===== src/rtl/fetch_unit.sv =====
// Instruction fetch: owns the PC, reads sync imem, presents instr/pc/pc+4 to decode.
// Latency: 2 cycles from reset release or 3 cycles from a redirect edge to instr_valid; 1 instr per 2 cycles sustained.
// Backpressure: instr_ready=0 holds VALID with outputs frozen and no imem read; redirect always wins.
// Optional misaligned-target trap: define FETCH_MISALIGN_TRAP_EN (default build forces target[1:0]=0).
module fetch_unit #(
  parameter logic [31:0] RESET_PC = 32'h0000_0000,
  parameter int          IMEM_AW  = 11
) (
  input  logic               clk,
  input  logic               reset,
  output logic               imem_rden,
  output logic [IMEM_AW-1:0] imem_addr,
  input  logic [31:0]        imem_rdata,
  output logic               instr_valid,
  input  logic               instr_ready,
  output logic [31:0]        instr,
  output logic [31:0]        instr_pc,
  output logic [31:0]        instr_pc4,
  input  logic               redirect_valid,
  input  logic [31:0]        redirect_target,
  output logic               fault,
  output logic [31:0]        fault_pc
);

`ifdef FETCH_MISALIGN_TRAP_EN
  typedef enum logic [1:0] {S_REQ = 2'd0, S_WAIT = 2'd1, S_VALID = 2'd2, S_FAULT = 2'd3} state_t;
`else
  typedef enum logic [1:0] {S_REQ = 2'd0, S_WAIT = 2'd1, S_VALID = 2'd2} state_t;
`endif

  localparam logic [31:0] NOP = 32'h0000_0013;

  state_t             r_state;
  state_t             w_state_nxt;
  logic [31:0]        r_pc;
  logic [31:0]        w_pc_nxt;
  logic [31:0]        w_pc_inc;
  logic [31:0]        w_target;
  logic               w_redir;
  logic               w_capture;
  logic               w_rden;
  logic [IMEM_AW-1:0] w_rd_addr;
  logic [31:0]        r_instr;
  logic [31:0]        r_instr_pc;
  logic               r_instr_valid;

  assign w_pc_inc = r_pc + 32'd4;

`ifdef FETCH_MISALIGN_TRAP_EN
  logic        w_misalign;
  logic        r_fault;
  logic [31:0] r_fault_pc;

  // Once faulted the unit is frozen; redirects are ignored until reset.
  assign w_redir    = redirect_valid && (r_state != S_FAULT);
  assign w_target   = redirect_target;
  assign w_misalign = |redirect_target[1:0];
`else
  assign w_redir  = redirect_valid;
  assign w_target = redirect_target & ~32'h0000_0003;
`endif

  // Next state, next PC and the combinational imem read strobe/address.
  always_comb begin
    w_state_nxt = r_state;
    w_pc_nxt    = r_pc;
    w_rden      = 1'b0;
    w_rd_addr   = r_pc[IMEM_AW+1:2];
    w_capture   = 1'b0;
    case (r_state)
      S_REQ: begin
        w_rden      = 1'b1;
        w_state_nxt = S_WAIT;
      end
      S_WAIT: begin
        w_capture   = 1'b1;
        w_state_nxt = S_VALID;
      end
      S_VALID: begin
        // Accepted handshake: launch the next sequential read in the same cycle.
        if (instr_ready) begin
          w_rden      = 1'b1;
          w_rd_addr   = w_pc_inc[IMEM_AW+1:2];
          w_pc_nxt    = w_pc_inc;
          w_state_nxt = S_WAIT;
        end
      end
      default: begin
`ifdef FETCH_MISALIGN_TRAP_EN
        w_state_nxt = r_state;
`else
        w_state_nxt = S_REQ;
`endif
      end
    endcase
    // Redirect overrides everything: kill the read, drop any in-flight data.
    if (w_redir) begin
      w_rden      = 1'b0;
      w_capture   = 1'b0;
      w_pc_nxt    = w_target;
      w_state_nxt = S_REQ;
`ifdef FETCH_MISALIGN_TRAP_EN
      if (w_misalign) begin
        w_pc_nxt    = r_pc;
        w_state_nxt = S_FAULT;
      end
`endif
    end
  end

  // State and program counter registers.
  always_ff @(posedge clk or negedge reset) begin
    if (!reset) begin
      r_state <= S_REQ;
      r_pc    <= RESET_PC;
    end else begin
      r_state <= w_state_nxt;
      r_pc    <= w_pc_nxt;
    end
  end

  // Instruction buffer: loaded from imem in WAIT, valid exactly while in VALID.
  always_ff @(posedge clk or negedge reset) begin
    if (!reset) begin
      r_instr       <= NOP;
      r_instr_pc    <= RESET_PC;
      r_instr_valid <= 1'b0;
    end else begin
      r_instr_valid <= (w_state_nxt == S_VALID);
      if (w_capture) begin
        r_instr    <= imem_rdata;
        r_instr_pc <= r_pc;
      end
    end
  end

`ifdef FETCH_MISALIGN_TRAP_EN
  // Sticky fault flag and the offending redirect target.
  always_ff @(posedge clk or negedge reset) begin
    if (!reset) begin
      r_fault    <= 1'b0;
      r_fault_pc <= 32'h0;
    end else if (w_redir && w_misalign) begin
      r_fault    <= 1'b1;
      r_fault_pc <= redirect_target;
    end
  end

  assign fault    = r_fault;
  assign fault_pc = r_fault_pc;
`else
  assign fault    = 1'b0;
  assign fault_pc = 32'h0;
`endif

  assign imem_rden   = w_rden;
  assign imem_addr   = w_rd_addr;
  assign instr_valid = r_instr_valid;
  assign instr       = r_instr;
  assign instr_pc    = r_instr_pc;
  assign instr_pc4   = r_instr_pc + 32'd4;

endmodule


===== config.mk =====
export PLATFORM = ihp-sg13g2
export DESIGN_NAME = fetch_unit
export DESIGN_NICKNAME = d
export VERILOG_FILES = /design/src/rtl/fetch_unit.sv
export SDC_FILE = /design/constraint.sdc
export NUM_CORES = 1
export LEC_CHECK = 0
export BUFFER_PORTS_ARGS = -buffer_cell sg13g2_buf_1
export CORE_MARGIN = 24
export CORE_UTILIZATION = 39
export DETAILED_ROUTE_END_ITERATION = 10
export PLACE_DENSITY_LB_ADDON = 0.12
export SYNTH_ARGS = -nofsm -noshare
export SYNTH_HDL_FRONTEND = slang
export SYNTH_SLANG_ARGS = --single-unit

===== constraint.sdc =====
create_clock -name clk -period 1.6 [get_ports clk]
set_input_delay 0.24 -clock clk [delete_from_list [all_inputs] [get_ports clk]]
set_output_delay 0.24 -clock clk [all_outputs]
set_load 0.005 [all_outputs]

===== ihp-sg13g2_excerpts/config.mk =====
# Some lines of ihp-sg13g2/config.mk
# A value set with ?= is a default, which the design's own settings replace.
export DONT_USE_CELLS += \
sg13g2_lgcp_1 \
sg13g2_sighold \
sg13g2_slgcp_1 \
sg13g2_dfrbp_2
export IO_PLACER_V ?= Metal2
export IO_PLACER_H ?= Metal3
export MIN_ROUTING_LAYER    ?= Metal2
export MAX_ROUTING_LAYER    ?= Metal5

===== ihp-sg13g2_excerpts/tech.lef =====
# Some lines of ihp-sg13g2/lef/sg13g2_tech.lef
LAYER Metal1
  TYPE ROUTING ;
  DIRECTION HORIZONTAL ;
  PITCH 0.42 ;
  WIDTH 0.16 ;
END Metal1
LAYER Metal2
  TYPE ROUTING ;
  DIRECTION VERTICAL ;
  PITCH 0.48 ;
  WIDTH 0.20 ;
END Metal2
LAYER Metal3
  TYPE ROUTING ;
  DIRECTION HORIZONTAL ;
  PITCH 0.42 ;
  WIDTH 0.20 ;
END Metal3
LAYER Metal4
  TYPE ROUTING ;
  DIRECTION VERTICAL ;
  PITCH 0.48 ;
  WIDTH 0.20 ;
END Metal4
LAYER Metal5
  TYPE ROUTING ;
  DIRECTION HORIZONTAL ;
  PITCH 0.42 ;
  WIDTH 0.20 ;
END Metal5
# Some lines of ihp-sg13g2/lef/sg13g2_stdcell.lef
SITE CoreSite
  CLASS CORE ;
  SIZE 0.48 BY 3.78 ;
END CoreSite

===== ihp-sg13g2_excerpts/setRC.tcl =====
# Some lines of ihp-sg13g2/setRC.tcl
# kohm/um and pF/um, for estimates until the routed wires are extracted.
set_layer_rc -layer Metal2 -resistance 2.53519E-03 -capacitance 1.69121E-04
set_layer_rc -layer Metal3 -resistance 1.54329E-03 -capacitance 1.82832E-04
set_layer_rc -layer Metal4 -resistance 6.31424E-04 -capacitance 1.66454E-04
set_layer_rc -layer Metal5 -resistance 6.84051E-04 -capacitance 8.57431E-05
set_wire_rc -signal -resistance 2.07259E-03 -capacitance 1.73072E-04
set_wire_rc -clock -resistance 2.48603E-03 -capacitance 1.44812E-04

===== ihp-sg13g2_excerpts/cells.lib =====
/* Parts of the Liberty data used for synthesis and timing (excerpt, values as in the source).
   Cells: for some kinds of gate, the type with the most total area after synthesis (run 1). Some
   cells of the worst setup path after synthesis (run 1) are included. Delay tables are given for
   some arcs of that path, cut to the rows and columns near its slews and loads. Of an arc's
   conditions, only those that set its delay on the path are kept. The other tables are samples, cut
   to their first index points. Everything else is left out. */
/* ihp-sg13g2/lib/sg13g2_stdcell_typ_1p20V_25C.lib */
library (sg13g2_stdcell_typ_1p20V_25C) {
  delay_model : table_lookup;
  capacitive_load_unit (1,pf);
  leakage_power_unit : "1pW";
  time_unit : "1ns";
  voltage_unit : "1V";
  input_threshold_pct_fall : 50;
  input_threshold_pct_rise : 50;
  nom_temperature : 25;
  nom_voltage : 1.2;
  output_threshold_pct_fall : 50;
  output_threshold_pct_rise : 50;
  slew_lower_threshold_pct_fall : 20;
  slew_lower_threshold_pct_rise : 20;
  slew_upper_threshold_pct_fall : 80;
  slew_upper_threshold_pct_rise : 80;
  operating_conditions (sg13g2_stdcell_typ_1p20V_25C) {
    process : 1;
    temperature : 25;
    voltage : 1.2;
  }
  power_lut_template (POWER_7x7ds1) {
    variable_1 : input_transition_time;
    variable_2 : total_output_net_capacitance;
  }
  lu_table_template (TIMING_DELAY_7x7ds1) {
    variable_1 : input_net_transition;
    variable_2 : total_output_net_capacitance;
  }
  power_lut_template (passive_POWER_7x1ds1) {
    variable_1 : input_transition_time;
  }
  cell (sg13g2_and4_1) {
    area : 14.5152;
    pin (X) {
      direction : "output";
      function : "(A*B*C*D)";
      max_capacitance : 0.3;
      timing () {
        related_pin : "D";
        timing_sense : positive_unate;
        timing_type : combinational;
        cell_rise (TIMING_DELAY_7x7ds1) {
          index_1 ("0.0186, 0.0966, 0.174, 0.3294");
          index_2 ("0.001, 0.0234");
          values ( \
            "0.139669, 0.222515", \
            "0.167619, 0.250848", \
            "0.188147, 0.272422", \
            "0.219707, 0.306693" \
          );
        }
      }
    }
    pin (A) {
      direction : "input";
      capacitance : 0.00236977;
    }
    pin (B) {
      direction : "input";
      capacitance : 0.00249579;
    }
    pin (C) {
      direction : "input";
      capacitance : 0.00249119;
    }
    pin (D) {
      direction : "input";
      capacitance : 0.00249915;
    }
  }
  cell (sg13g2_buf_4) {
    area : 14.5152;
    pin (X) {
      direction : "output";
      function : "A";
      max_capacitance : 1.2;
      timing () {
        related_pin : "A";
        timing_sense : positive_unate;
        timing_type : combinational;
        cell_fall (TIMING_DELAY_7x7ds1) {
          index_1 ("0.0186, 0.0966");
          index_2 ("0.001, 0.0936");
          values ( \
            "0.0624446, 0.126646", \
            "0.0998451, 0.165055" \
          );
        }
      }
    }
    pin (A) {
      direction : "input";
      capacitance : 0.00370215;
    }
  }
  cell (sg13g2_dfrbpq_1) {
    area : 48.9888;
    cell_leakage_power : 510.516;
    pin (Q) {
      direction : "output";
      function : "IQ";
      max_capacitance : 0.3;
      timing () {
        related_pin : "CLK";
        timing_sense : non_unate;
        timing_type : rising_edge;
        cell_rise (TIMING_DELAY_7x7ds1) {
          index_1 ("0.0186, 0.0966");
          index_2 ("0.001, 0.0234");
          values ( \
            "0.156312, 0.221556", \
            "0.193883, 0.259702" \
          );
        }
      }
    }
    pin (CLK) {
      direction : "input";
      capacitance : 0.00276968;
      internal_power () {
        rise_power (passive_POWER_7x1ds1) {
          index_1 ("0.0186, 0.0966");
          values ( \
            "0.0110468, 0.0106605" \
          );
        }
      }
    }
    pin (D) {
      direction : "input";
      capacitance : 0.00141962;
    }
    pin (RESET_B) {
      direction : "input";
      capacitance : 0.00508666;
    }
    ff (IQ,IQN) {
      clear : "RESET_B'";
      clocked_on : "CLK";
      next_state : "D";
    }
  }
  cell (sg13g2_mux2_1) {
    area : 18.144;
    cell_leakage_power : 246.339;
    pin (X) {
      direction : "output";
      function : "(!S*A0)+(S*A1)";
      max_capacitance : 0.3;
      internal_power () {
        related_pin : "S";
        rise_power (POWER_7x7ds1) {
          index_1 ("0.0186, 0.0966, 0.174");
          index_2 ("0.001, 0.0234, 0.039");
          values ( \
            "0.00907677, 0.00945737, 0.00948487", \
            "0.00898543, 0.00934673, 0.00940513", \
            "0.00895423, 0.00924473, 0.00930633" \
          );
        }
      }
    }
    pin (A0) {
      direction : "input";
      capacitance : 0.00278055;
    }
    pin (A1) {
      direction : "input";
      capacitance : 0.00288461;
    }
    pin (S) {
      direction : "input";
      capacitance : 0.00505031;
    }
  }
  cell (sg13g2_nand4_1) {
    area : 10.8864;
    pin (Y) {
      direction : "output";
      function : "!(A*B*C*D)";
      max_capacitance : 0.3;
      timing () {
        related_pin : "C";
        timing_sense : negative_unate;
        timing_type : combinational;
        cell_fall (TIMING_DELAY_7x7ds1) {
          index_1 ("0.0186, 0.0966, 0.174");
          index_2 ("0.001, 0.0234, 0.039");
          values ( \
            "0.0791897, 0.257114, 0.379621", \
            "0.10484, 0.287102, 0.410026", \
            "0.122763, 0.31317, 0.436788" \
          );
        }
      }
    }
    pin (A) {
      direction : "input";
      capacitance : 0.00287103;
    }
    pin (B) {
      direction : "input";
      capacitance : 0.00301034;
    }
    pin (C) {
      direction : "input";
      capacitance : 0.00302907;
    }
    pin (D) {
      direction : "input";
      capacitance : 0.00299934;
    }
  }
  cell (sg13g2_nor4_2) {
    area : 21.7728;
    pin (Y) {
      direction : "output";
      function : "!(A+B+C+D)";
      max_capacitance : 0.6;
      timing () {
        related_pin : "C";
        timing_sense : negative_unate;
        timing_type : combinational;
        cell_rise (TIMING_DELAY_7x7ds1) {
          index_1 ("0.0186, 0.0966, 0.174");
          index_2 ("0.001, 0.0468");
          values ( \
            "0.0914896, 0.366506", \
            "0.115165, 0.392629", \
            "0.13108, 0.416917" \
          );
        }
      }
    }
    pin (A) {
      direction : "input";
      capacitance : 0.00575888;
    }
    pin (B) {
      direction : "input";
      capacitance : 0.00571716;
    }
    pin (C) {
      direction : "input";
      capacitance : 0.00567206;
    }
    pin (D) {
      direction : "input";
      capacitance : 0.00553397;
    }
  }
  cell (sg13g2_xnor2_1) {
    area : 14.5152;
    cell_leakage_power : 194.767;
    pin (Y) {
      direction : "output";
      function : "!(A^B)";
      max_capacitance : 0.3;
      timing () {
        related_pin : "B";
        timing_sense : positive_unate;
        timing_type : combinational;
        when : "A";
        cell_fall (TIMING_DELAY_7x7ds1) {
          index_1 ("0.0966, 0.174");
          index_2 ("0.001, 0.0234");
          values ( \
            "0.103958, 0.197621", \
            "0.124748, 0.219568" \
          );
        }
      }
    }
    pin (A) {
      direction : "input";
      capacitance : 0.00562179;
    }
    pin (B) {
      direction : "input";
      capacitance : 0.00508831;
    }
  }
}

The excerpt's cells in the synthesized netlist (run 1):

Instances and area
* dfrbpq_1: number 94, area of all instances 4604.9 um^2
* mux2_1: number 66, area of all instances 1197.5 um^2
* xnor2_1: number 47, area of all instances 682.2 um^2
* nand4_1: number 12, area of all instances 130.6 um^2
* and4_1: number 6, area of all instances 87.1 um^2
* buf_4: number 3, area of all instances 43.5 um^2
* nor4_2: number 2, area of all instances 43.5 um^2
* other types (26): number 232, area of all instances 1999.5 um^2
* all cells: number 462, area of all instances 8789.0 um^2

Cell delays on the worst setup path before layout (run 1):

OpenSTA, ideal clock, no wires.

* path type: register to output
* clock arrival at the launching flip-flop: 0.0000 ns

Arc by arc
* dfrbpq_1: arc CLK to Q, edges rise to rise, input transition 0.0000 ns, load 0.0218 pF, arc delay 0.2077 ns
* and4_1: arc D to X, edges rise to rise, input transition 0.0969 ns, load 0.0087 pF, arc delay 0.1963 ns
* buf_8: arc A to X, edges rise to rise, input transition 0.0610 ns, load 0.0175 pF, arc delay 0.0829 ns
* nand4_1: arc C to Y, edges rise to fall, input transition 0.0243 ns, load 0.0036 pF, arc delay 0.1013 ns
* buf_4: arc A to X, edges fall to fall, input transition 0.0882 ns, load 0.0303 pF, arc delay 0.1164 ns
* nor4_2: arc C to Y, edges fall to rise, input transition 0.0396 ns, load 0.0176 pF, arc delay 0.1980 ns
* nand4_1: arc D to Y, edges rise to fall, input transition 0.2123 ns, load 0.0051 pF, arc delay 0.1675 ns
* xnor2_1: arc B to Y, edges fall to fall, input transition 0.1041 ns, load 0.0050 pF, arc delay 0.1227 ns

* arrival: 1.1930 ns
* required time: 1.3600 ns
* path slack: 0.1670 ns

==> key figures, run 1 <==
Clock network
  • CTS max path bufs: 2
  • CTS Buf Count: 17
  • H-tree depth: 4
  • Clock transition at path regs: 30 ps
  • Worst skew pair latency: 290 ps
  • Clock Tree Root: buf_8
  • CTS tree: done
  • Clock sink total: 94

Status
  • Failing checks: max-fanout violations, negative setup slack
  • Status: finished with violations

Timing
  • Skew final: 2.92 ps
  • Final setup vio count: 21
  • Crit share post-route: 109%
  • Max-fanout violation count: 1
  • Setup TNS: -1670 ps
  • Worst slew margin: 89.4%
  • WHS: 82.3 ps
  • Slew @ Worst Pin: 266 ps
  • Peak Freq: 576 MHz
  • Slew Limit Fails: 0
  • Minimum clock period: 1740 ps
  • RSZ-0062 raised after global routing: true
  • Setup WS post-layout: -136 ps
  • Final hold vios: 0

GRT
  • Largest net degree at the start of global routing: 17
  • Initial antenna violation count: 0
  • GR Metal2 Demand/Resource: 17.0%
  • GRT Total Usage: 7.14%
  • GRT overflow: 0
  • First-pass GRT wire length: 30.9 mm
  • Most crowded layer after global routing: Metal2
  • GR Metal3 Demand/Resource: 12.1%
  • GR Util Metal4: 0%
  • Vias in the first global route: 4055

Synthesis
  • Main combinational cell family by area after synthesis: simple AND/OR/NAND/NOR gates
  • Syn avg cell area: 19.0 µm²
  • Post-synth top area cell: dfrbpq_1
  • #FFs+latches synth: 94
  • Mapped cell area: 8790 µm²
  • Post-Syn Instances: 462
  • Multiplexer share of the synthesized area: 13.9%
  • Compound-Gate Fraction of Synth Area: 2.73%
  • Yosys warnings: 1
  • Share of the synthesized area in the top cell type: 52.4%
  • Synth unique cells: 33
  • Simple-Gate Fraction of Synth Area: 14.2%
  • Sequential element share of the synthesized area: 52.4%
  • Post-synthesis xor/xnor area fraction: 9.58%
  • Synth top area cells: dfrbpq_1 (52%), mux2_1 (14%), xnor2_1 (7.8%)

Finish
  • Number of diodes: 0
  • Fillers: 1250
  • Area Overhead vs Synth: 30.5%
  • Fin nets: 778
  • Most common cell after layout, fill and taps aside: buf_1
  • Share of cells above drive strength 1: 11.7%
  • Most frequent cells in the layout: buf_1 (219), dfrbpq_1 (91), mux2_1 (66)

Worst setup path
  • WP data arrival: 1500 ps
  • Slowest stage delay, CP: 200 ps
  • Startpoint Class: register
  • CP max stage cell: and4_1
  • Req. time, crit path: 1360 ps
  • Crit-path max FO: 4
  • Nature of the critical path endpoint: output pin
  • Crit path kind: register to output pin
  • Cells along the critical path: and4_1 -> nand4_1 -> buf_4 -> nor4_2 -> buf_4 -> nand4_1 -> xnor2_1 -> buf_2

Routing
  • Drt first pass iters: 4
  • Via count of the routed design: 3795
  • DR vias/cell: 5.35
  • Routed wire length: 21.3 mm
  • WL/cell: 30.0 µm
  • DRC: 0
  • 1st-iter DRT viols: 172
  • DRT Metal2 WL: 11.1 mm
  • Metal4 wire length: 112 µm
  • Routed wl Metal3: 10.1 mm
  • Post-DRT Antenna Nets: 0

Pwr
  • Power Density: 655 nW/µm²
  • Leakage: 734 nW
  • Max IR drop VDD: 4.35 mV

Die
  • Core area: 22100 µm²
  • Boundary Pins: 210
  • Die Span Y: 198 µm
  • Site Rows: 39
  • Effective utilization at floorplan: 39.8%
  • DIE WIDTH: 198 µm
  • Die Area: 39300 µm²
  • Well Taps: 0

Placement
  • Post-DP HPWL: 17.4 mm
  • GPL Wtd Cong: 0.591
  • # port buffers: 170
  • Pre-CTS WS: 55.6 ps

Worst hold path
  • Worst hold path class: input port to register

Flow run
  • MaxCap Viol Count: 0
==> registers in the layout, summed over array words and instances (netlist names) <==
signal / count
r_pc: 30
r_state: 1
instr_valid: 1
instr_pc: 30
instr: 32
==> per-layer routing <==
metal,part of all wire [%],up-vias
Metal5,0,-
Metal4,0.53,0
Metal3,47,35
Metal2,52,1694
Metal1,-,2066
==> stage by stage <==
| step | utilization, % | instance area (µm²) | std cells | power, mW |
|---|---|---|---|---|
| after floorplan | - | 9050 | 498 | 4.64 |
| after global placement | 46.4 | 10300 | 664 | 5.29 |
| after detailed placement | 46.4 | 10300 | 664 | 5.31 |
| after CTS | 50.9 | 11200 | 697 | 7.56 |
| after global routing | 51.9 | 11500 | 710 | 7.85 |
| final | 51.9 | 11500 | 710 | 7.51 |
==> final timing paths <==
path	startpoint	end	slack, ps	cells past startpoint
worst max-delay path	instr_pc[5]	instr_pc4[30]	-140	8
worst min-delay path	imem_rdata[0]	instr[0]	80	2
worst max register to register	r_pc[6]	r_pc[25]	240	7
worst min register to register	instr[1]	instr[1]	310	2
max in group asynchronous	reset	instr_pc[17]	850	3
min in group asynchronous	reset	instr_pc[25]	400	2
==> layout make-up <==
cell class | instances | area [µm²] | share of cell area (%)
Tie cell | 37 | 269 | 2.34
Sequential cell | 94 | 4610 | 40.2
Clock buffer | 17 | 749 | 6.53
Multi-Input combinational cell | 283 | 3620 | 31.5
Inverter | 16 | 88.9 | 0.775
Clock inverter | 2 | 10.9 | 0.0949
Timing Repair Buffer | 261 | 2120 | 18.5
==> kinds of logic after synthesis <==
group                  after synthesis
AND/OR/NAND/NOR                    132
buffers and inverters               84
flip-flops                          94
multiplexers                        67
XOR/XNOR                            58
AO/OA/AOI/OAI                       26
other                                1
==> synth_stat cells <==
cell and number:
xnor2_1 47, inv_1 15, a21o_1 1, or3_2 1
mux2_1 66, nand2_1 44, nor2_1 10, nand4_1 12
dfrbpq_1 94, buf_2 6, nor3_1 10, buf_8 1
nand3b_1 1, buf_4 3, or2_1 1, and2_1 4
nor4_2 2, mux2_2 1, nand2b_1 3, nor3_2 1
nor2b_1 1, inv_2 1, and3_1 3, tielo 1
nand3_1 16, or4_1 2, a21oi_1 4, or3_1 1
xor2_1 11, o21ai_1 21, buf_1 58, nor4_1 14
and4_1 6
==> critical path, delay by kind of cell (launching register included) <==
kind	cells	cell delay [ps]
buffers and inverters	3	360
flip-flops	1	180
XOR/XNOR	1	130
AND/OR/NAND/NOR	4	530
==> where the power goes <==
group / total [mW] / internal [mW] / switching [mW]
combinational: 1.28 / 0.674 / 0.605
clock: 2.20 / 1.50 / 0.697
sequential: 4.03 / 3.79 / 0.240
total: 7.51 / 5.97 / 1.54
==> timing repair <==
action / in CTS / in global routing
setup endpoints to repair: 25 / 29
setup buffers: 14 / 13
gates resized for setup: 24 / 32
pin swaps: 16 / 15
hold buffers: 0 / 0
Power figures use the tool's default switching activity.
==> run 2: changes to the inputs <==
--- a/config.mk
+++ b/config.mk
@@ -5,6 +5,7 @@
 export SDC_FILE = /design/constraint.sdc
 export NUM_CORES = 1
 export LEC_CHECK = 0
+export ABC_AREA = 1
 export BUFFER_PORTS_ARGS = -buffer_cell sg13g2_buf_1
 export CORE_MARGIN = 24
 export CORE_UTILIZATION = 39
==> key figures, run 2 <==
Timing
  • Slew Limit Fails: 0 (unchanged)
  • Minimum clock period: 2530 ps (was 1740 ps)
  • Setup TNS: -14570 ps (was -1670 ps)
  • Peak Freq: 396 MHz (was 576 MHz)
  • RSZ-0062 raised after global routing: true (unchanged)
  • Skew final: 4.70 ps (was 2.92 ps)
  • Final setup vio count: 32 (was 21)
  • Worst slew margin: 87.8% (was 89.4%)
  • Setup WS post-layout: -925 ps (was -136 ps)
  • Slew @ Worst Pin: 305 ps (was 266 ps)
  • Crit share post-route: 158% (was 109%)
  • Final hold vios: 0 (unchanged)
  • Max-fanout violation count: 1 (unchanged)

Routing
  • DRC: 0 (unchanged)
  • 1st-iter DRT viols: 145 (was 172)
  • Post-DRT Antenna Nets: 0 (unchanged)
  • DR vias/cell: 5.09 (was 5.35)
  • Drt first pass iters: 4 (unchanged)
  • Via count of the routed design: 4166 (was 3795)
  • Routed wire length: 21.4 mm (was 21.3 mm)
  • WL/cell: 26.1 µm (was 30.0 µm)

Die
  • Boundary Pins: 210 (unchanged)
  • Well Taps: 0 (unchanged)
  • Site Rows: 38 (was 39)
  • Die Span Y: 196 µm (was 198 µm)
  • Effective utilization at floorplan: 40.3% (was 39.8%)
  • Die Area: 38500 µm² (was 39300 µm²)
  • DIE WIDTH: 196 µm (was 198 µm)
  • Core area: 21200 µm² (was 22100 µm²)

Finish
  • Post-layout util: 55.4% (was 51.9%)
  • Number of diodes: 0 (unchanged)
  • Fin nets: 874 (was 778)
  • Most frequent cells in the layout: buf_1 (277), dfrbpq_1 (90), nand2_1 (57) (was buf_1 (219), dfrbpq_1 (91), mux2_1 (66))
  • Largest register FFs: 32 (unchanged)
  • Post-route insts no fill: 819 (was 710)
  • Most common cell after layout, fill and taps aside: buf_1 (unchanged)
  • Area Overhead vs Synth: 37.4% (was 30.5%)
  • Fillers: 1207 (was 1250)
  • Share of cells above drive strength 1: 13.1% (was 11.7%)

Clock network
  • CTS Buf Count: 17 (unchanged)
  • Clock sink total: 94 (unchanged)
  • Clock transition at path regs: 30 ps (about the same)
  • CTS tree: done (unchanged)
  • CTS max path bufs: 2 (unchanged)
  • Clock Tree Root: buf_8 (unchanged)
  • Hold-fix buffers, CTS: 0 (unchanged)
  • Worst skew pair latency: 290 ps (about the same)
  • H-tree depth: 4 (unchanged)

Placement
  • # port buffers: 170 (unchanged)
  • Pre-CTS WS: -675 ps (was 55.6 ps)
  • Post-DP HPWL: 17.6 mm (was 17.4 mm)
  • Placed cell count: 745 (was 664)
  • GPL Wtd Cong: 0.598 (was 0.591)

Worst setup path
  • Nature of the critical path endpoint: output pin (unchanged)
  • WP data arrival: 2290 ps (was 1500 ps)
  • Crit path kind: register to output pin (unchanged)
  • Slowest stage delay, CP: 190 ps (was 200 ps)
  • Crit-path max FO: 4 (unchanged)
  • CP most frequent cell: nand2_2
  • CP max stage cell: dfrbpq_2 (was and4_1)
  • CP delay by family, top: simple AND/OR/NAND/NOR gates (unchanged)
  • Req. time, crit path: 1360 ps (about the same)
  • Reg2reg setup slack: -410 ps (was 240 ps)
  • Cells along the critical path: nand2_2 -> nor2b_2 -> nand2_2 -> nor2b_2 -> nand2_2 -> nor2b_2 -> nand2_2 -> nor2b_2 -> nand2_2 -> nor2_2 -> nand3_1 -> nor3_2 -> nand4_1 -> nor3_2 -> nand4_1 -> nor3_2 -> buf_1 -> xor2_1 -> buf_2 (was and4_1 -> nand4_1 -> buf_4 -> nor4_2 -> buf_4 -> nand4_1 -> xnor2_1 -> buf_2)
  • CP bufs+invs: 2 (was 3)
  • Startpoint Class: register (unchanged)

Worst hold path
  • Worst hold path class: input port to register (unchanged)

Status
  • Failing checks: max-fanout violations, negative setup slack (unchanged)
  • Status: finished with violations (unchanged)

Pwr
  • Max IR drop VDD: 25.4 mV (was 4.35 mV)
  • Leakage: 657 nW (was 734 nW)
  • Power Density: 647 nW/µm² (was 655 nW/µm²)
  • Final Power: 7.62 mW (was 7.51 mW)

Synthesis
  • Share of the synthesized area in the top cell type: 53.8% (was 52.4%)
  • Top cells by count, synth: dfrbpq_1 (94), nand2_1 (72), buf_1 (52) (was dfrbpq_1 (94), mux2_1 (66), buf_1 (58))
  • Synth unique cells: 25 (was 33)
  • Main synth FF type: dfrbpq_1 (unchanged)
  • Synth top area cells: dfrbpq_1 (54%), mux2_1 (8.5%), nand2_1 (6.1%) (was dfrbpq_1 (52%), mux2_1 (14%), xnor2_1 (7.8%))
  • Post-Syn Instances: 497 (was 462)
  • Post-synth top area cell: dfrbpq_1 (unchanged)
  • Sequential element share of the synthesized area: 53.8% (was 52.4%)
  • Most numerous cell in the Yosys netlist: dfrbpq_1 (unchanged)
  • Yosys warnings: 1 (unchanged)
  • Mapped cell area: 8560 µm² (was 8790 µm²)
  • Syn avg cell area: 17.2 µm² (was 19.0 µm²)
  • #FFs+latches synth: 94 (unchanged)

GRT
  • GRT Total Usage: 7.47% (was 7.14%)
  • Vias in the first global route: 4626 (was 4055)
  • Largest net degree at the start of global routing: 17 (unchanged)
  • Initial antenna violation count: 0 (unchanged)
  • First-pass GRT wire length: 32.4 mm (was 30.9 mm)
  • GRT overflow: 0 (unchanged)

Flow run
  • MaxCap Viol Count: 0 (unchanged)
[run 2: cell count changes in the layout (fill, tap and decap cells not counted), moves of 7 or more]
cell     change
xnor2_1     -16
nand2_1     +20
buf_1       +58
nor4_1      -13
buf_2       +10
nor3_2       +7
a22oi_1     +18
nand2_2      +9
o21ai_1     +21
mux2_1      -26
inv_1       +33
[run 2: final timing paths]
check / depth (start not counted) / end / from
min reg2reg: 2 / instr[4] / instr[4]
max reg2reg: 16 / r_pc[31] / r_pc[2]
min: 2 / instr[4] / imem_rdata[4]
max: 19 / instr_pc4[28] / instr_pc[2]
min in group asynchronous: 2 / instr_pc[23] / reset
max in group asynchronous: 3 / r_pc[10] / reset
[run 2: cells by family (layout without fill, tap and decap cells)]
kind of cell	Yosys count	after routing	synth area share (%)
DFF	94	94	53.8
and+or+nand+nor	146	146	14.6
muxes	41	41	8.71
buffers and inverters	105	391	8.14
xor gates and xnor gates	42	42	7.12
AOI/OAI and AO/OA	68	68	7.58
other	1	37	0.0848
[run 2: final cells by class]
class | instances | area [µm²] | area share [%]
clock buffers | 30 | 844 | 7.17
clock inverters | 2 | 10.9 | 0.0925
inverters | 50 | 276 | 2.34
tie cells | 37 | 269 | 2.28
flip-flops and latches | 94 | 4610 | 39.2
repair buffers | 309 | 2380 | 20.3
multi-input cells | 297 | 3370 | 28.7
[run 2: per-stage QoR]
step                      hold WS, ps  area (µm²)
after global routing             69.3       11800
after floorplan                   268        8910
after detailed placement          284       10500
after global placement            280       10500
final                            88.4       11800
after CTS                        68.6       11900
[run 2: per-layer routing]
layer	routed length (µm)	vias to the layer above	GRT usage [%]
Metal2	10700	1856	17.5
Metal1	-	2271	-
Metal5	0	-	0
Metal4	173	0	0
Metal3	10500	39	12.9
[run 2: what timing repair did]
item / in CTS / in global routing
setup buffers: 72 / 20
pin swaps: 10 / 15
resized for setup: 18 / 35
hold endpoints to repair: 0 / 0
endpoints found under the setup margin: 36 / 49
[run 2: power by group]
part	switching [mW]	internal, mW	total, mW
clock network	0.741	1.59	2.33
logic	0.651	0.631	1.28
registers	0.221	3.78	4.00
==> run 3: changes to the inputs <==
--- a/config.mk
+++ b/config.mk
@@ -11,6 +11,7 @@
 export CORE_UTILIZATION = 39
 export DETAILED_ROUTE_END_ITERATION = 10
 export PLACE_DENSITY_LB_ADDON = 0.12
+export SETUP_SLACK_MARGIN = 0.05
 export SYNTH_ARGS = -nofsm -noshare
 export SYNTH_HDL_FRONTEND = slang
 export SYNTH_SLANG_ARGS = --single-unit
==> key figures, run 3 (synthesis results as in run 2) <==
Status
  • Status: finished with violations (unchanged)
  • Failing checks: max-fanout violations, negative setup slack (unchanged)

Routing
  • WL/cell: 26.7 µm (was 26.1 µm)
  • Drt first pass iters: 4 (unchanged)
  • Routed wl Metal3: 11.2 mm (was 10.5 mm)
  • DRT Metal2 WL: 11.0 mm (was 10.7 mm)
  • Routed wire length: 22.7 mm (was 21.4 mm)
  • 1st-iter DRT viols: 190 (was 145)
  • DR vias/cell: 5.17 (was 5.09)
  • Via count of the routed design: 4391 (was 4166)
  • Post-DRT Antenna Nets: 0 (unchanged)
  • Metal4 wire length: 469 µm (was 173 µm)
  • DRC: 0 (unchanged)

Die
  • Die Span Y: 196 µm (unchanged)
  • DIE WIDTH: 196 µm (unchanged)
  • Well Taps: 0 (unchanged)
  • Die Area: 38500 µm² (unchanged)
  • Effective utilization at floorplan: 40.3% (unchanged)
  • Boundary Pins: 210 (unchanged)
  • Core area: 21200 µm² (unchanged)
  • Site Rows: 38 (unchanged)

Worst setup path
  • Cell depth of the worst flop-to-flop path: 16 (unchanged)
  • WP data arrival: 2330 ps (was 2290 ps)
  • CP delay by family, top: simple AND/OR/NAND/NOR gates (unchanged)
  • Cells along the critical path: nand2_2 -> nor2b_2 -> nand2_2 -> nor2b_2 -> buf_1 -> nand2_2 -> nor2b_2 -> nand2_2 -> nor2b_2 -> nand2_2 -> nor2_2 -> nand3_1 -> nor3_2 -> nand4_1 -> nor3_2 -> nand4_1 -> nor3_2 -> nand3_1 -> nand2_1 -> nand2_1 -> buf_2 (was nand2_2 -> nor2b_2 -> nand2_2 -> nor2b_2 -> nand2_2 -> nor2b_2 -> nand2_2 -> nor2b_2 -> nand2_2 -> nor2_2 -> nand3_1 -> nor3_2 -> nand4_1 -> nor3_2 -> nand4_1 -> nor3_2 -> buf_1 -> xor2_1 -> buf_2)
  • Reg-to-reg critical path endpoint: r_pc[31] (unchanged)
  • Crit path kind: register to output pin (unchanged)
  • Nature of the critical path endpoint: output pin (unchanged)
  • CP most frequent cell: nand2_2 (unchanged)
  • Startpoint Class: register (unchanged)
  • CP bufs+invs: 2 (unchanged)
  • Crit-path max FO: 4 (unchanged)
  • Reg-to-Reg Start: r_pc[3] (was r_pc[2])
  • CP max stage cell: dfrbpq_2 (unchanged)
  • Req. time, crit path: 1360 ps (about the same)
  • Reg2reg setup slack: -370 ps (was -410 ps)
  • Slowest stage delay, CP: 200 ps (was 190 ps)

Timing
  • Slew @ Worst Pin: 309 ps (was 305 ps)
  • RSZ-0062 raised after global routing: true (unchanged)
  • Slew Limit Fails: 0 (unchanged)
  • Final setup vio count: 35 (was 32)
  • Worst slew margin: 87.7% (was 87.8%)
  • Peak Freq: 389 MHz (was 396 MHz)
  • Minimum clock period: 2570 ps (was 2530 ps)
  • Setup TNS: -16890 ps (was -14570 ps)
  • Setup WS post-layout: -972 ps (was -925 ps)
  • Max-fanout violation count: 1 (unchanged)
  • WHS: 81.0 ps (was 88.4 ps)
  • Final hold vios: 0 (unchanged)
  • Skew final: 2.97 ps (was 4.70 ps)
  • Crit share post-route: 161% (was 158%)

Clock network
  • CTS max path bufs: 2 (unchanged)
  • CTS tree: done (unchanged)
  • Clock Tree Root: buf_8 (unchanged)
  • Worst skew pair latency: 300 ps (was 290 ps)
  • Clock sink total: 94 (unchanged)
  • Clock transition at path regs: 30 ps (about the same)
  • CTS Buf Count: 17 (unchanged)
  • H-tree depth: 4 (unchanged)

Flow run
  • MaxCap Viol Count: 0 (unchanged)

Pwr
  • Final Power: 7.74 mW (was 7.62 mW)
  • Power Density: 642 nW/µm² (was 647 nW/µm²)
  • Leakage: 642 nW (was 657 nW)
  • Max IR drop VDD: 8.05 mV (was 25.4 mV)

Finish
  • Largest register FFs: 32 (unchanged)
  • Final instance area: 12000 µm² (was 11800 µm²)
  • Fin nets: 905 (was 874)
  • Fillers: 1194 (was 1207)
  • Most frequent cells in the layout: buf_1 (294), dfrbpq_1 (89), nand2_1 (56) (was buf_1 (277), dfrbpq_1 (90), nand2_1 (57))
  • Post-route insts no fill: 850 (was 819)
  • Area Overhead vs Synth: 40.7% (was 37.4%)
  • Post-layout util: 56.7% (was 55.4%)
  • Most common cell after layout, fill and taps aside: buf_1 (unchanged)
  • Number of diodes: 0 (unchanged)
  • Share of cells above drive strength 1: 15.4% (was 13.1%)

GRT
  • First-pass GRT wire length: 34.2 mm (was 32.4 mm)
  • Largest net degree at the start of global routing: 17 (unchanged)
  • GRT overflow: 0 (unchanged)
  • GRT Total Usage: 7.93% (was 7.47%)
  • Vias in the first global route: 4802 (was 4626)
  • Initial antenna violation count: 0 (unchanged)

Worst hold path
  • Worst hold path class: input port to register (unchanged)
  • Worst Min Path Start: imem_rdata[1] (was imem_rdata[4])
  • Hold path endpoint: instr[1] (was instr[4])
  • Hold path depth: 2 (unchanged)

Placement
  • Placed cell count: 752 (was 745)
  • # port buffers: 170 (unchanged)
  • GPL Wtd Cong: 0.604 (was 0.598)
  • Pre-CTS WS: -667 ps (was -675 ps)
  • Area after DPL: 10500 µm² (about the same)
  • Post-DP HPWL: 17.9 mm (was 17.6 mm)
[run 3: cell count changes in the layout (fill, tap and decap cells not counted), sizes merged]
| cell | previous run | this run |
|---|---|---|
| buf | 339 | 370 |
[run 3: power breakdown]
part,internal [mW],switching [mW]
logic,0.690,0.701
clock network,1.59,0.743
registers,3.78,0.230
[run 3: area by class of cell]
class | count | area [µm²] | share of cell area [%]
Clock buffer | 30 | 844 | 7.00
Multi-Input combinational cell | 297 | 3400 | 28.2
Inverter | 50 | 283 | 2.35
Clock inverter | 2 | 10.9 | 0.0904
Sequential cell | 94 | 4610 | 38.3
Tie cell | 37 | 269 | 2.23
Timing Repair Buffer | 340 | 2630 | 21.8
[run 3: per-layer routing]
metal | up-vias | global-route usage (%) | part of all wire (%)
Metal1 | 2338 | - | -
Metal2 | 2010 | 17.9 | 49
Metal3 | 43 | 13.8 | 49
Metal4 | 0 | 0.480 | 2.1
Metal5 | - | 0 | 0
[run 3: how the worst max path moves through the flow]
stage                      from  cells after the start             to  slack [ps]
finish              instr_pc[2]                     21  instr_pc4[30]        -970
global route        instr_pc[2]                     21  instr_pc4[31]       -1200
CTS                 instr_pc[3]                     19  instr_pc4[28]        -880
detailed placement  instr_pc[3]                     20  instr_pc4[30]        -670
global placement    instr_pc[3]                     20  instr_pc4[30]        -600
floorplan           instr_pc[2]                     19  instr_pc4[30]        -580
[run 3: timing repair]
item	in CTS	in global routing
pin swaps	11	12
resized for setup	38	38
hold buffers	0	0
setup buffers	97	27
setup endpoints to repair	36	51
[run 3: worst register-to-register path, delay by kind of cell (launching register included)]
family,cells,stage delay (ps)
AND/OR/NAND/NOR,14,1440
buffers and inverters,2,240
flip-flops,1,190
